**config.mk**
```make
export PLATFORM = asap7
export DESIGN_NAME = setare_multi_flat
export DESIGN_NICKNAME = d
export VERILOG_FILES = /design/src/rtl/setare_multi_pkg.sv /design/src/rtl/setare_multi_if.sv /design/src/rtl/setare_multi_buton_repeat.sv /design/src/rtl/setare_multi.sv /design/src/flat_wrapper.sv
export SDC_FILE = /design/constraint.sdc
export NUM_CORES = 1
export LEC_CHECK = 0
export BUFFER_PORTS_ARGS = -buffer_cell BUFx2_ASAP7_75t_R
export CORE_AREA = 1.2 1.2 10.9 8.3
export CORNER = TC
export DETAILED_ROUTE_END_ITERATION = 8
export DIE_AREA = 0 0 12.1 9.5
export PLACE_DENSITY = 0.74
export SYNTH_ARGS = -nofsm -noshare
export SYNTH_HDL_FRONTEND = slang
export SYNTH_SLANG_ARGS = --single-unit
```
**constraint.sdc**
```tcl
# times in ps, capacitances in fF
create_clock -name clock -period 360 [get_ports clock]
set_clock_uncertainty 15 [all_clocks]
set_input_delay 36 -clock clock [delete_from_list [all_inputs] [get_ports clock]]
set_output_delay 36 -clock clock [all_outputs]
set_load 10 [all_outputs]
```
**src/rtl/setare_multi_pkg.sv**
```systemverilog
// ============================================================================
// setare_pkg : shared state encoding and field limits for setare_multi
// Rev 1.0
// ============================================================================
`default_nettype none

package setare_pkg;
    localparam int ORE_W      = 5;
    localparam int MIN_W      = 6;
    localparam int ORE_MAX    = 23;
    localparam int MINUTE_MAX = 59;

    typedef enum logic [1:0] {
        IDLE       = 2'd0,
        SET_TIMP   = 2'd1,
        SET_ALARMA = 2'd2,
        COMMIT     = 2'd3
    } stare_t;
endpackage

`default_nettype wire

```
**src/rtl/setare_multi_if.sv**
```systemverilog
// ============================================================================
// setare_multi_if : button/preload inputs and edit/strobe outputs of setare_multi
// Rev 1.0
// ============================================================================
`default_nettype none

interface setare_multi_if
    import setare_pkg::*;
#(
    parameter int NR_ALARME = 4
);
    localparam int CW = (NR_ALARME > 1) ? $clog2(NR_ALARME) : 1;

    logic             semnal_setare;
    logic             semnal_setare_a;
    logic             semnal_sel;
    logic             semnal_b1;
    logic             semnal_b2;
    logic             semnal_stop;
    logic [ORE_W-1:0] ore_crt;
    logic [MIN_W-1:0] minute_crt;
    logic [ORE_W-1:0] ore;
    logic [MIN_W-1:0] minute;
    logic [CW-1:0]    canal;
    logic             load_timp;
    logic             load_alarma;
    logic             activ;

    modport master (
        output semnal_setare, semnal_setare_a, semnal_sel, semnal_b1, semnal_b2,
               semnal_stop, ore_crt, minute_crt,
        input  ore, minute, canal, load_timp, load_alarma, activ
    );

    modport slave (
        input  semnal_setare, semnal_setare_a, semnal_sel, semnal_b1, semnal_b2,
               semnal_stop, ore_crt, minute_crt,
        output ore, minute, canal, load_timp, load_alarma, activ
    );
endinterface

`default_nettype wire

```
**src/rtl/setare_multi_buton_repeat.sv**
```systemverilog
// ============================================================================
// buton_repeat : registered press edge plus hold-to-repeat pulse generator
// Rev 1.0
// ============================================================================
`default_nettype none

module buton_repeat #(
    parameter int INTARZIERE_REP = 500,
    parameter int PERIOADA_REP   = 100
) (
    input  wire logic clock,
    input  wire logic reset,
    input  wire logic buton,
    output logic      pas
);
    localparam int MAXC  = (INTARZIERE_REP > PERIOADA_REP) ? INTARZIERE_REP : PERIOADA_REP;
    localparam int CNT_W = $clog2(MAXC + 1);

    logic             r_prev;
    logic             r_rep;
    logic             r_pas;
    logic [CNT_W-1:0] r_cnt;
    logic [CNT_W-1:0] w_lim;

    // First wait the initial delay, then switch to the repeat period.
    assign w_lim = r_rep ? CNT_W'(PERIOADA_REP - 1) : CNT_W'(INTARZIERE_REP - 1);

    always_ff @(posedge clock or negedge reset) begin
        if (!reset) begin
            r_prev <= 1'b0;
            r_rep  <= 1'b0;
            r_pas  <= 1'b0;
            r_cnt  <= '0;
        end else begin
            r_prev <= buton;
            r_pas  <= 1'b0;
            if (buton && !r_prev) begin
                r_pas <= 1'b1;
                r_cnt <= '0;
                r_rep <= 1'b0;
            end else if (buton) begin
                if (r_cnt == w_lim) begin
                    r_pas <= 1'b1;
                    r_cnt <= '0;
                    r_rep <= 1'b1;
                end else begin
                    r_cnt <= r_cnt + 1'b1;
                end
            end else begin
                r_cnt <= '0;
                r_rep <= 1'b0;
            end
        end
    end

    assign pas = r_pas;
endmodule

`default_nettype wire

```
**src/rtl/setare_multi.sv**
```systemverilog
// ============================================================================
// setare_multi : time/alarm hour-minute editor with commit strobes
// Optional inactivity abort: SETARE_TIMEOUT_EN.  Rev 1.0
// ============================================================================
`default_nettype none

module setare_multi
    import setare_pkg::*;
#(
    parameter int NR_ALARME      = 4,
    parameter int INTARZIERE_REP = 500,
    parameter int PERIOADA_REP   = 100,
    parameter int TIMEOUT        = 10000
) (
    input  wire logic      clock,
    input  wire logic      reset,
    setare_multi_if.slave  bus
);
    localparam int CW = (NR_ALARME > 1) ? $clog2(NR_ALARME) : 1;

    stare_t           r_stare;
    stare_t           w_next;
    logic             r_din_timp;
    logic [ORE_W-1:0] r_ore;
    logic [MIN_W-1:0] r_minute;
    logic [CW-1:0]    r_canal;
    logic             r_sel_prev, r_sel_edge, r_stop_prev, r_stop_edge;
    logic             w_pas1, w_pas2;
    logic             w_edit, w_timeout;
    logic             w_load_timp, w_load_alarma, w_activ;
    logic [ORE_W:0]   w_ore_inc;
    logic [MIN_W:0]   w_min_inc;

    buton_repeat #(.INTARZIERE_REP(INTARZIERE_REP), .PERIOADA_REP(PERIOADA_REP)) u_rep_b1 (
        .clock (clock), .reset (reset), .buton (bus.semnal_b1), .pas (w_pas1));

    buton_repeat #(.INTARZIERE_REP(INTARZIERE_REP), .PERIOADA_REP(PERIOADA_REP)) u_rep_b2 (
        .clock (clock), .reset (reset), .buton (bus.semnal_b2), .pas (w_pas2));

    always_ff @(posedge clock or negedge reset) begin
        if (!reset) begin
            r_sel_prev  <= 1'b0;
            r_sel_edge  <= 1'b0;
            r_stop_prev <= 1'b0;
            r_stop_edge <= 1'b0;
        end else begin
            r_sel_prev  <= bus.semnal_sel;
            r_sel_edge  <= bus.semnal_sel & ~r_sel_prev;
            r_stop_prev <= bus.semnal_stop;
            r_stop_edge <= bus.semnal_stop & ~r_stop_prev;
        end
    end

`ifdef SETARE_TIMEOUT_EN
    localparam int TW = $clog2(TIMEOUT + 1);
    logic [TW-1:0] r_inact;

    always_ff @(posedge clock or negedge reset) begin
        if (!reset) begin
            r_inact <= '0;
        end else if (!((r_stare == SET_TIMP) || (r_stare == SET_ALARMA)) ||
                     r_sel_edge || r_stop_edge || w_pas1 || w_pas2) begin
            r_inact <= '0;
        end else if (r_inact != TW'(TIMEOUT - 1)) begin
            r_inact <= r_inact + 1'b1;
        end
    end

    assign w_timeout = (r_inact == TW'(TIMEOUT - 1));
`else
    assign w_timeout = 1'b0;
`endif

    always_ff @(posedge clock or negedge reset) begin
        if (!reset) begin
            r_stare    <= IDLE;
            r_din_timp <= 1'b0;
        end else begin
            r_stare <= w_next;
            if (w_next == COMMIT)
                r_din_timp <= (r_stare == SET_TIMP);
        end
    end

    always_comb begin
        w_next        = r_stare;
        w_load_timp   = 1'b0;
        w_load_alarma = 1'b0;
        w_activ       = 1'b1;
        unique case (r_stare)
            IDLE: begin
                w_activ = 1'b0;
                if (bus.semnal_setare)        w_next = SET_TIMP;
                else if (bus.semnal_setare_a) w_next = SET_ALARMA;
            end
            SET_TIMP: begin
                if (!bus.semnal_setare) w_next = IDLE;
                else if (r_stop_edge)   w_next = COMMIT;
                else if (w_timeout)     w_next = IDLE;
            end
            SET_ALARMA: begin
                if (!bus.semnal_setare_a) w_next = IDLE;
                else if (r_stop_edge)     w_next = COMMIT;
                else if (w_timeout)       w_next = IDLE;
            end
            COMMIT: begin
                w_load_timp   = r_din_timp;
                w_load_alarma = ~r_din_timp;
                w_next        = IDLE;
            end
            default: w_next = IDLE;
        endcase
    end

    // Edits apply only while the state is held, so stop/abort cycles drop them.
    assign w_edit    = ((r_stare == SET_TIMP) || (r_stare == SET_ALARMA)) && (w_next == r_stare);
    assign w_ore_inc = {1'b0, r_ore} + 1'b1;
    assign w_min_inc = {1'b0, r_minute} + 1'b1;

    always_ff @(posedge clock or negedge reset) begin
        if (!reset) begin
            r_ore    <= '0;
            r_minute <= '0;
            r_canal  <= '0;
        end else if ((r_stare == IDLE) && (w_next == SET_TIMP)) begin
            r_ore    <= (bus.ore_crt > ORE_W'(ORE_MAX))       ? '0 : bus.ore_crt;
            r_minute <= (bus.minute_crt > MIN_W'(MINUTE_MAX)) ? '0 : bus.minute_crt;
        end else if (w_edit) begin
            if (w_pas1)
                r_ore <= (w_ore_inc > (ORE_W+1)'(ORE_MAX)) ? '0 : w_ore_inc[ORE_W-1:0];
            if (w_pas2)
                r_minute <= (w_min_inc > (MIN_W+1)'(MINUTE_MAX)) ? '0 : w_min_inc[MIN_W-1:0];
            if ((r_stare == SET_ALARMA) && r_sel_edge)
                r_canal <= (r_canal == CW'(NR_ALARME - 1)) ? '0 : r_canal + 1'b1;
        end
    end

    assign bus.ore         = r_ore;
    assign bus.minute      = r_minute;
    assign bus.canal       = r_canal;
    assign bus.load_timp   = w_load_timp;
    assign bus.load_alarma = w_load_alarma;
    assign bus.activ       = w_activ;
endmodule

`default_nettype wire

```
**src/flat_wrapper.sv**
```systemverilog
// flat-port wrapper written by rule: the top's interface ports become plain ports
module setare_multi_flat import setare_pkg::*;
#(
    parameter int NR_ALARME      = 4,
    parameter int INTARZIERE_REP = 500,
    parameter int PERIOADA_REP   = 100,
    parameter int TIMEOUT        = 10000
)
  (clock, reset, bus_semnal_setare, bus_semnal_setare_a, bus_semnal_sel, bus_semnal_b1, bus_semnal_b2, bus_semnal_stop, bus_ore_crt, bus_minute_crt, bus_ore, bus_minute, bus_canal, bus_load_timp, bus_load_alarma, bus_activ);
  setare_multi_if #(.NR_ALARME(NR_ALARME)) bus_i ();
  input  wire logic clock;
  input  wire logic reset;
  input wire logic [$bits(bus_i.semnal_setare)-1:0] bus_semnal_setare;
  input wire logic [$bits(bus_i.semnal_setare_a)-1:0] bus_semnal_setare_a;
  input wire logic [$bits(bus_i.semnal_sel)-1:0] bus_semnal_sel;
  input wire logic [$bits(bus_i.semnal_b1)-1:0] bus_semnal_b1;
  input wire logic [$bits(bus_i.semnal_b2)-1:0] bus_semnal_b2;
  input wire logic [$bits(bus_i.semnal_stop)-1:0] bus_semnal_stop;
  input wire logic [$bits(bus_i.ore_crt)-1:0] bus_ore_crt;
  input wire logic [$bits(bus_i.minute_crt)-1:0] bus_minute_crt;
  output wire logic [$bits(bus_i.ore)-1:0] bus_ore;
  output wire logic [$bits(bus_i.minute)-1:0] bus_minute;
  output wire logic [$bits(bus_i.canal)-1:0] bus_canal;
  output wire logic [$bits(bus_i.load_timp)-1:0] bus_load_timp;
  output wire logic [$bits(bus_i.load_alarma)-1:0] bus_load_alarma;
  output wire logic [$bits(bus_i.activ)-1:0] bus_activ;
  assign bus_i.semnal_setare = bus_semnal_setare;
  assign bus_i.semnal_setare_a = bus_semnal_setare_a;
  assign bus_i.semnal_sel = bus_semnal_sel;
  assign bus_i.semnal_b1 = bus_semnal_b1;
  assign bus_i.semnal_b2 = bus_semnal_b2;
  assign bus_i.semnal_stop = bus_semnal_stop;
  assign bus_i.ore_crt = bus_ore_crt;
  assign bus_i.minute_crt = bus_minute_crt;
  assign bus_ore = bus_i.ore;
  assign bus_minute = bus_i.minute;
  assign bus_canal = bus_i.canal;
  assign bus_load_timp = bus_i.load_timp;
  assign bus_load_alarma = bus_i.load_alarma;
  assign bus_activ = bus_i.activ;
  setare_multi #(.NR_ALARME(NR_ALARME), .INTARZIERE_REP(INTARZIERE_REP), .PERIOADA_REP(PERIOADA_REP), .TIMEOUT(TIMEOUT)) u_core (.clock(clock), .reset(reset), .bus(bus_i));
endmodule
```
==> results of run 1 <==
## cells in the final DEF (no fill, tap or decap), drive strengths merged, types with 2 or more instances in the layout
| cell type | count |
|---|---|
| BUF | 67 |
| DFFASRHQN | 44 |
| TIEHI | 44 |
| INV | 35 |
| AND3 | 13 |
| OR4 | 12 |
| AO22 | 11 |
| NAND2 | 10 |
| OR3 | 10 |
| AND4 | 10 |
| AO32 | 9 |
| AND2 | 9 |
| AO21 | 7 |
| OAI21 | 7 |
| XOR2 | 6 |
| AOI21 | 6 |
| OA21 | 6 |
| OR5 | 4 |
| NOR2 | 4 |
| XNOR2 | 4 |
| OR2 | 3 |
| OA31 | 2 |
| AO33 | 2 |
## area by class of cell
| class | instances | area (um^2) | area share |
|---|---|---|---|
| Tie cell | 44 | 1.92 | 0.0457 |
| Inverter | 34 | 1.49 | 0.0353 |
| Multi-Input combinational cell | 139 | 15.4 | 0.366 |
| Tap cell | 50 | 1.46 | 0.0346 |
| Clock buffer | 7 | 0.642 | 0.0152 |
| Sequential cell | 44 | 16.7 | 0.396 |
| Timing Repair Buffer | 60 | 4.40 | 0.105 |
| Clock inverter | 1 | 0.0729 | 0.00173 |
## layer usage
layer,GRT usage,routed length (um),vias up
M5,0.0200,19,0
M1,-,-,965
M4,0.0205,68,21
M6,0,0,0
M2,0.174,260,1350
M7,0,0,-
M3,0.122,272,154
## registers in the layout, summed over array words and instances, names as in the netlist, 2 cells and up
register,flops
u_core.bus.canal,2
u_core.bus.ore,5
u_core.bus.minute,6
u_core.u_rep_b2.r_cnt,9
u_core.r_stare,2
u_core.u_rep_b1.r_cnt,9
## cells by family after synthesis
family	synth area share
xor gates and xnor gates	0.0479
AOI/OAI and AO/OA	0.187
and+or+nand+nor	0.218
DFF	0.489
buffers and inverters	0.0569
other	0.00128
## what timing repair did
| action | in CTS | in global routing |
|---|---|---|
| hold buffers | 24 | 0 |
| endpoints found under the hold margin | 24 | 0 |
| setup buffers | 0 | 0 |
| gates resized for setup | 0 | 0 |
## worst max-delay path by stage
| stage | cells past startpoint | slack, ps | to |
|---|---|---|---|
| after floorplan | 4 | 97 | u_core.u_rep_b1.r_cnt[8]$_DFF_PN0_ |
| after global placement | 5 | 90 | u_core.bus.minute[5]$_DFFE_PN0P_ |
| after detailed placement | 4 | 87 | u_core.u_rep_b1.r_cnt[8]$_DFF_PN0_ |
| after CTS | 4 | 63 | bus_load_timp |
| after global routing | 4 | 55 | bus_load_timp |
| final | 4 | 64 | bus_load_timp |
## worst max-delay path, delay by kind of cell (launching register included)
family        cells  cell delay [ps]
simple gates      1               33
flops             1               72
buf+inv           3               83
## metrics by stage
step	utilization	instance area, um^2	total power [W]	worst slack, ps
5_1_grt	0.649	42.1	0.000448	55.0
2_1_floorplan	-	36.0	0.000317	97.2
6_report	0.649	42.1	0.000433	64.2
3_3_place_gp	0.611	39.6	0.000356	89.9
4_1_cts	0.649	42.1	0.000435	63.0
3_5_place_dp	0.611	39.6	0.000357	87.3
## where the power goes
group,internal [W],switching [W],total (W)
logic,0.0000703,0.000130,0.000200
clock network,0.0000297,0.0000467,0.0000763
registers,0.000133,0.0000240,0.000157
total,0.000233,0.000200,0.000433
==> out/summary.txt, run 1 <==
status: completed
chip height: 9.50 um
asr flop ratio synth: 1.00
DRT iter0 DRCs: 71
unrepaired setup endpoints after global routing: no
Arr. time, crit path: 245 ps
Die Span X: 12.1 um
area grow syn2layout: 23.5%
Net count, final: 347
top cells by count, synth: DFFASRHQNx1 (44), INVx1 (34), AND3x1 (11), OR4x1 (11)
Final min period: 296 ps
crit-path cells: BUFx3 -> OR3x1 -> INVx1 -> BUFx2
final setup fails: 0
pin count of the biggest net entering global routing: 45
top-area cell type share of the netlist area: 0.489
GR Overflow Total: 0
die area: 115 um^2
PD cells: 10300 nW/um^2
Critical Path Source Type: register
routed wire length: 621 um
Area contributors post-synth: DFFASRHQNx1 (49%), INVx1 (4.4%), OR4x1 (3.3%), AO32x1 (3.1%), AND4x1 (3.0%)
synthesis-stage register bit count: 44
non-filler cells, final: 379
Clock Path Buffers: 2
Total Routing Usage GR: 0.0688
mean post-synth cell area: 0.153 um^2
dominant cell type by area after synthesis: DFFASRHQNx1
Root Driver: BUFx2
CTS Sinks: 44
DR vias/cell: 6.57
Max Fclk: 3380 MHz
clock-pin slew on the worst setup and hold paths: 40 ps
# diodes: 0
residual DRC count: 0
hold_ws: 3.06 ps
H-tree depth: 2
VDD IR max: 5.41 mV
Pins Over Slew Limit: 0
Num CTS Buffers: 5
DP HPWL: 451 um
Primary FF master, synth: DFFASRHQNx1
worst min-delay path startpoint: bus_ore_crt[2]
WS Path Type: reg2out
fillers: 362
final worst path period share: 0.822
drt pass-1 iters: 5
FF-to-FF path depth: 5
Leak Pwr: 26.8 nW
yosys warns: 1
Worst Hold End: u_core.bus.ore[2]$_DFFE_PN0P_
reg2reg start: u_core.r_stare[0]$_DFF_PN0_
global-route wire length before repair: 1060 um
synth unique cells: 34
CTS tree: built
vias: 2490
share of cells above drive strength 1: 0.334
slowest CP cell: DFFASRHQNx1
worst skew pair latency: 55 ps
maxcap violations: 0
Reg2Reg Setup Slack: 83 ps
Post-DRT Antenna Nets: 0
Mapped Cells: 223
worst rel slew slack: 0.387
GP Congestion: 0.517
max incr delay on CP: 72 ps
Hold Path Class: in2reg
vias in the first global route: 2262
routed length per instance: 1.64 um
Cell Area, Synth: 34.1 um^2
Final Hold Viols: 0
reg2reg end: u_core.bus.minute[5]$_DFFE_PN0P_
Core ar.: 64.9 um^2
crit path from: u_core.r_stare[1]$_DFF_PN0_
critical path peak fanout: 12
# rows: 25
WP data required: 309 ps
Buffers on Ports: 34
hold path depth: 3
Placed Cells: 347
setup TNS: 0 ps
CP endpoint kind: output pin
top-count cell post-synth: DFFASRHQNx1
register area share after synthesis: 0.489
I/O pin count: 35
Slew @ Worst Pin: 196 ps
Initial Util: 0.525
Note: power is estimated with default switching activity, not from simulation.
==> inputs of run 2 (changes only) <==
- CORE_AREA: 1.2 1.2 10.9 8.3 -> 1.2 1.2 11 8.3
- DIE_AREA: 0 0 12.1 9.5 -> 0 0 12.2 9.5
- PLACE_DENSITY: 0.74 -> 0.76
- clock period: 360 -> 240 ps (I/O delays scaled with it)
==> out/summary.txt, run 2 (synthesis gave the netlist of run 1 again) <==
routed length per instance: 1.69 um (+3.0%)
slowest CP cell: DFFASRHQNx1
Worst Slack Setup Final: -19.4 ps (-83.6 ps)
Initial Util: 0.520 (-0.00584)
worst setup path endpoint: u_core.bus.minute[2]$_DFFE_PN0P_
hold_ws: 1.90 ps (-1.16 ps)
reg2reg start: u_core.r_stare[1]$_DFF_PN0_
DP HPWL: 506 um (+12%)
GR Overflow Total: 0 (unchanged)
FF-to-FF path depth: 6 (+1)
Slew @ Worst Pin: 81.0 ps (-115 ps)
M3 wire length: 365 um (+34%)
Reg2Reg Setup Slack: -19 ps (-102 ps)
failing checks: setup timing
WS Path Type: reg2reg
# rows: 25 (unchanged)
Post-DRT Antenna Nets: 0 (unchanged)
worst skew pair latency: 58 ps (+2 ps)
unrepaired setup endpoints after global routing: yes
chip height: 9.50 um (unchanged)
WP data required: 267 ps (-42 ps)
H-tree depth: 2 (unchanged)
Placed Cells: 380 (+9.5%)
pin count of the biggest net entering global routing: 28 (-38%)
drt pass-1 iters: 3 (-2)
reg2reg end: u_core.bus.minute[2]$_DFFE_PN0P_
Final min period: 259 ps
worst rel slew slack: 0.747 (+0.360)
Clock Path Buffers: 2 (unchanged)
WL M2: 289 um (+11%)
area grow syn2layout: 44.1%
VDD IR max: 7.06 mV (+30%)
non-filler cells, final: 446 (+18%)
clock-pin slew on the worst setup and hold paths: 43 ps (+2 ps)
Die Span X: 12.2 um (+0.83%)
GP Congestion: 0.519 (+0.54%)
DR vias/cell: 6.63 (+0.98%)
Buffers on Ports: 34 (unchanged)
Critical Path Source Type: register
PD cells: 14800 nW/um^2 (+44%)
maxcap violations: 0 (unchanged)
setup TNS: -268 ps (-268 ps)
Hold Path Class: in2reg
Net count, final: 414 (+19%)
share of cells above drive strength 1: 0.477 (+0.143)
Root Driver: BUFx2
Arr. time, crit path: 286 ps (+41 ps)
status: finished, violations left
critical path peak fanout: 7 (-5)
final setup fails: 23 (+23)
final worst path period share: 1.08
# diodes: 0 (unchanged)
CTS Sinks: 44 (unchanged)
crit-path cells: BUFx3 -> BUFx6f -> NAND2x2 -> OA31x2 -> AO222x2 -> OA21x2
DRT iter0 DRCs: 119 (+68%)
CTS tree: built
Num CTS Buffers: 5 (unchanged)
Core ar.: 65.6 um^2 (+1.1%)
hold path depth: 4 (+1)
vias in the first global route: 2651 (+17%)
global-route wire length before repair: 1230 um (+16%)
M4 WL post-DR: 83 um (+22%)
dpl ws: -13.2 ps (-101 ps)
max incr delay on CP: 69 ps (-2 ps)
die area: 116 um^2 (+0.83%)
I/O pin count: 35 (unchanged)
most common cell after layout, fill and taps aside: BUFx2
Max Fclk: 3860 MHz
crit path from: u_core.r_stare[1]$_DFF_PN0_
CP endpoint kind: register
vias: 2959 (+19%)
residual DRC count: 0 (unchanged)
most frequent cells in the layout: BUFx2 (67), BUFx3 (52), DFFASRHQNx1 (44), TIEHIx1 (44), INVx1 (30)
routed wire length: 753 um (+21%)
Final Hold Viols: 0 (unchanged)
Pins Over Slew Limit: 0 (unchanged)
Total Routing Usage GR: 0.0806 (+0.0118)
Leak Pwr: 38.5 nW (+44%)
==> run 2: critical path, delay by kind of cell, from the launching register on <==
family                 cells  cell delay, ps
AO/OA/AOI/OAI              3              93
flip-flops                 1              69
buffers and inverters      2              49
AND/OR/NAND/NOR            1              16
==> run 2: cell type report <==
class	instances	area, um^2
Multi-Input combinational cell	141	16.1
Sequential cell	44	16.7
Fill cell	338	16.5
Inverter	34	1.55
Timing Repair Buffer	125	10.6
Tie cell	44	1.92
Tap cell	50	1.46
Clock inverter	2	0.160
Clock buffer	6	0.569
==> run 2: where the power goes <==
part / switching [W] / total (W) / internal, W
Combinational: 0.000226 / 0.000388 / 0.000162
Sequential: 0.0000233 / 0.000222 / 0.000199
Clock: 0.0000756 / 0.000118 / 0.0000426
Total: 0.000325 / 0.000729 / 0.000404
==> run 2: worst min-delay path by stage <==
| stage | endpoint | start | slack [ps] |
|---|---|---|---|
| 2_1_floorplan | u_core.bus.canal[0]$_DFFE_PN0P_ | reset | -12 |
| 3_3_place_gp | u_core.r_stop_prev$_DFF_PN0_ | bus_semnal_stop | 16 |
| 4_1_cts | u_core.bus.minute[1]$_DFFE_PN0P_ | bus_minute_crt[1] | 0.08 |
| 6_report | u_core.bus.ore[1]$_DFFE_PN0P_ | bus_ore_crt[1] | 2 |
| 3_5_place_dp | u_core.r_stop_prev$_DFF_PN0_ | bus_semnal_stop | 16 |
| 5_1_grt | u_core.bus.ore[1]$_DFFE_PN0P_ | bus_ore_crt[1] | 0.2 |
==> run 2: layer usage <==
layer  vias up  GRT usage  share of wire
M7           -          0              0
M6           0          0              0
M5           0     0.0157          0.020
M4          20     0.0259           0.11
M3         224      0.156           0.48
M2        1613      0.194           0.38
M1        1102          -              -
==> run 2: per-stage QoR <==
| stage | util | power [W] | cell area [um^2] |
|---|---|---|---|
| finish | 0.749 | 0.000729 | 49.1 |
| global route | 0.749 | 0.000752 | 49.1 |
| CTS | 0.731 | 0.000705 | 47.9 |
| detailed placement | 0.651 | 0.000560 | 42.7 |
| global placement | 0.651 | 0.000559 | 42.7 |
| floorplan | - | 0.000477 | 36.0 |
==> run 2: what timing repair did <==
item | CTS | global route
setup buffers | 11 | 8
hold buffers | 39 | 1
hold endpoints to repair | 56 | 1
gates cloned | 0 | 2
pin swaps | 18 | 16
endpoints found under the setup margin | 39 | 41
resized for setup | 20 | 20
==> inputs of run 3 (changes only) <==
- SKIP_CTS_REPAIR_TIMING: unset -> 1
==> out/summary.txt, run 3 (synthesis gave the netlist of run 1 again) <==
status: finished, violations left
failing checks: setup timing
vias in the first global route: 2383 (-10%)
M4 WL post-DR: 84 um (+1.2%)
Post-DRT Antenna Nets: 0 (unchanged)
Buffers on Ports: 34 (unchanged)
reg2reg start: u_core.r_stare[0]$_DFF_PN0_
Num CTS Buffers: 5 (unchanged)
Cell Area, Placed: 42.7 um^2 (unchanged)
Leak Pwr: 39.0 nW (+1.5%)
# rows: 25 (unchanged)
Arr. time, crit path: 227 ps (-59 ps)
max incr delay on CP: 72 ps (+2 ps)
crit path buf inv count: 3 (+1)
multi-input gate area in the final layout: 16.0 um^2 (-0.63%)
CP endpoint kind: output pin
Core ar.: 65.6 um^2 (unchanged)
Total Routing Usage GR: 0.0726 (-0.00799)
highest metal used: M5
GR Overflow Total: 0 (unchanged)
worst rel slew slack: 0.740 (-0.00720)
DRT iter0 DRCs: 125 (+5.0%)
Die Span X: 12.2 um (unchanged)
drt pass-1 iters: 4 (+1)
FF-to-FF path depth: 6 (unchanged)
routed wire length: 758 um (+0.66%)
final worst path period share: 1.11 (+0.0286)
Sequential cell area: 16.7 um^2 (unchanged)
dpl ws: -13.2 ps (unchanged)
instance count on the critical path: 4 (-2)
GP Congestion: 0.519 (unchanged)
DP HPWL: 506 um (unchanged)
crit path from: u_core.r_stare[0]$_DFF_PN0_
maxcap violations: 0 (unchanged)
H-tree depth: 2 (unchanged)
most common cell after layout, fill and taps aside: BUFx2
WL M2: 286 um (-1.0%)
PD cells: 14900 nW/um^2 (+0.72%)
M3 wire length: 373 um (+2.2%)
chip height: 9.50 um (unchanged)
Reg2Reg Setup Slack: -21 ps (-2 ps)
Root Driver: BUFx2
slowest CP cell: DFFASRHQNx1
Worst Slack Setup Final: -26.3 ps (-6.86 ps)
Net count, final: 417 (+0.72%)
global-route wire length before repair: 1110 um (-9.9%)
CTS Sinks: 44 (unchanged)
unrepaired setup endpoints after global routing: yes
most frequent cells in the layout: BUFx2 (68), BUFx3 (52), DFFASRHQNx1 (44), TIEHIx1 (44), INVx1 (30)
routed length per instance: 1.69 um (about the same)
Hold Path Class: in2reg
VDD IR max: 7.21 mV (+2.1%)
Slew @ Worst Pin: 83.3 ps (+2.31 ps)
Clock Path Buffers: 2 (unchanged)
WS Path Type: reg2out
Critical Path Source Type: register
WP data required: 201 ps (-66 ps)
Max Fclk: 3760 MHz (-2.6%)
Pins Over Slew Limit: 0 (unchanged)
pin count of the biggest net entering global routing: 28 (unchanged)
hold_ws: 1.43 ps (-0.475 ps)
worst setup path endpoint: bus_load_timp
area grow syn2layout: 44.8%
crit-path cells: BUFx3 -> OR3x1 -> INVx1 -> BUFx6f
fillers: 327 (-3.3%)
Design Area, Final: 49.4 um^2 (+0.50%)
Initial Util: 0.520 (unchanged)
CP delay by family, top: flip-flops
CTS tree: built
die area: 116 um^2 (unchanged)
final setup fails: 22 (-4.3%)
# diodes: 0 (unchanged)
share of cells above drive strength 1: 0.479 (+0.00142)
DR vias/cell: 6.53 (-1.6%)
Final min period: 266 ps (+6.86 ps)
reg2reg end: u_core.bus.minute[2]$_DFFE_PN0P_
worst skew pair latency: 58 ps (about the same)
critical path peak fanout: 6 (-1)
Final Hold Viols: 0 (unchanged)
vias: 2930 (-0.98%)
residual DRC count: 0 (unchanged)
clock-pin slew on the worst setup and hold paths: 45 ps (+2 ps)
I/O pin count: 35 (unchanged)
-- run 3: cell types whose count changed in the layout (fill, tap and decap cells not counted), sizes merged --
cell / delta
BUF: +3
-- run 3: how the worst min path moves through the flow --
stage,startpoint,slack [ps],to,cells past startpoint
after floorplan,reset,-12,u_core.bus.canal[0]$_DFFE_PN0P_,0
after global placement,bus_semnal_stop,16,u_core.r_stop_prev$_DFF_PN0_,1
after detailed placement,bus_semnal_stop,16,u_core.r_stop_prev$_DFF_PN0_,1
after CTS,bus_semnal_stop,-55,u_core.r_stop_prev$_DFF_PN0_,1
after global routing,bus_ore_crt[1],-0.6,u_core.bus.ore[1]$_DFFE_PN0P_,4
final,bus_ore_crt[1],1,u_core.bus.ore[1]$_DFFE_PN0P_,4
-- run 3: metal layers --
layer  up-vias  global-route usage
M7           -                   0
M3         213               0.131
M4          18              0.0276
M6           0                   0
M1        1108                   -
M2        1591               0.180
M5           0              0.0161
-- run 3: worst reg2reg max path, stage by stage (launching register included) --
cell	delay [ps]
DFFASRHQNx1	72
BUFx3	30
NAND3x2	25
BUFx6f	23
OA21x2	30
AO222x2	30
OA21x2	21
-- run 3: cell type report --
cell class | count | share of cell area
multi-input cells | 141 | 0.325
inverters | 34 | 0.0316
clock inverters | 2 | 0.00325
well taps | 50 | 0.0295
tie cells | 44 | 0.0390
flip-flops and latches | 44 | 0.338
clock buffers | 6 | 0.0115
repair buffers | 128 | 0.222
-- run 3: metrics by stage --
stage | TNS, ps | power (W) | utilization | std cells
after floorplan | -86.5 | 0.000477 | - | 266
after global placement | -113 | 0.000559 | 0.651 | 380
after detailed placement | -162 | 0.000560 | 0.651 | 380
after CTS | -513 | 0.000673 | 0.662 | 388
after global routing | -430 | 0.000762 | 0.752 | 449
final | -259 | 0.000738 | 0.752 | 449
-- run 3: where the power goes --
part	leakage, nW	total (W)	switching (W)	internal [W]
combinational	31.2	0.000395	0.000226	0.000169
sequential	6.97	0.000224	0.0000253	0.000199
clock	0.827	0.000118	0.0000755	0.0000426
total	39.0	0.000738	0.000327	0.000410
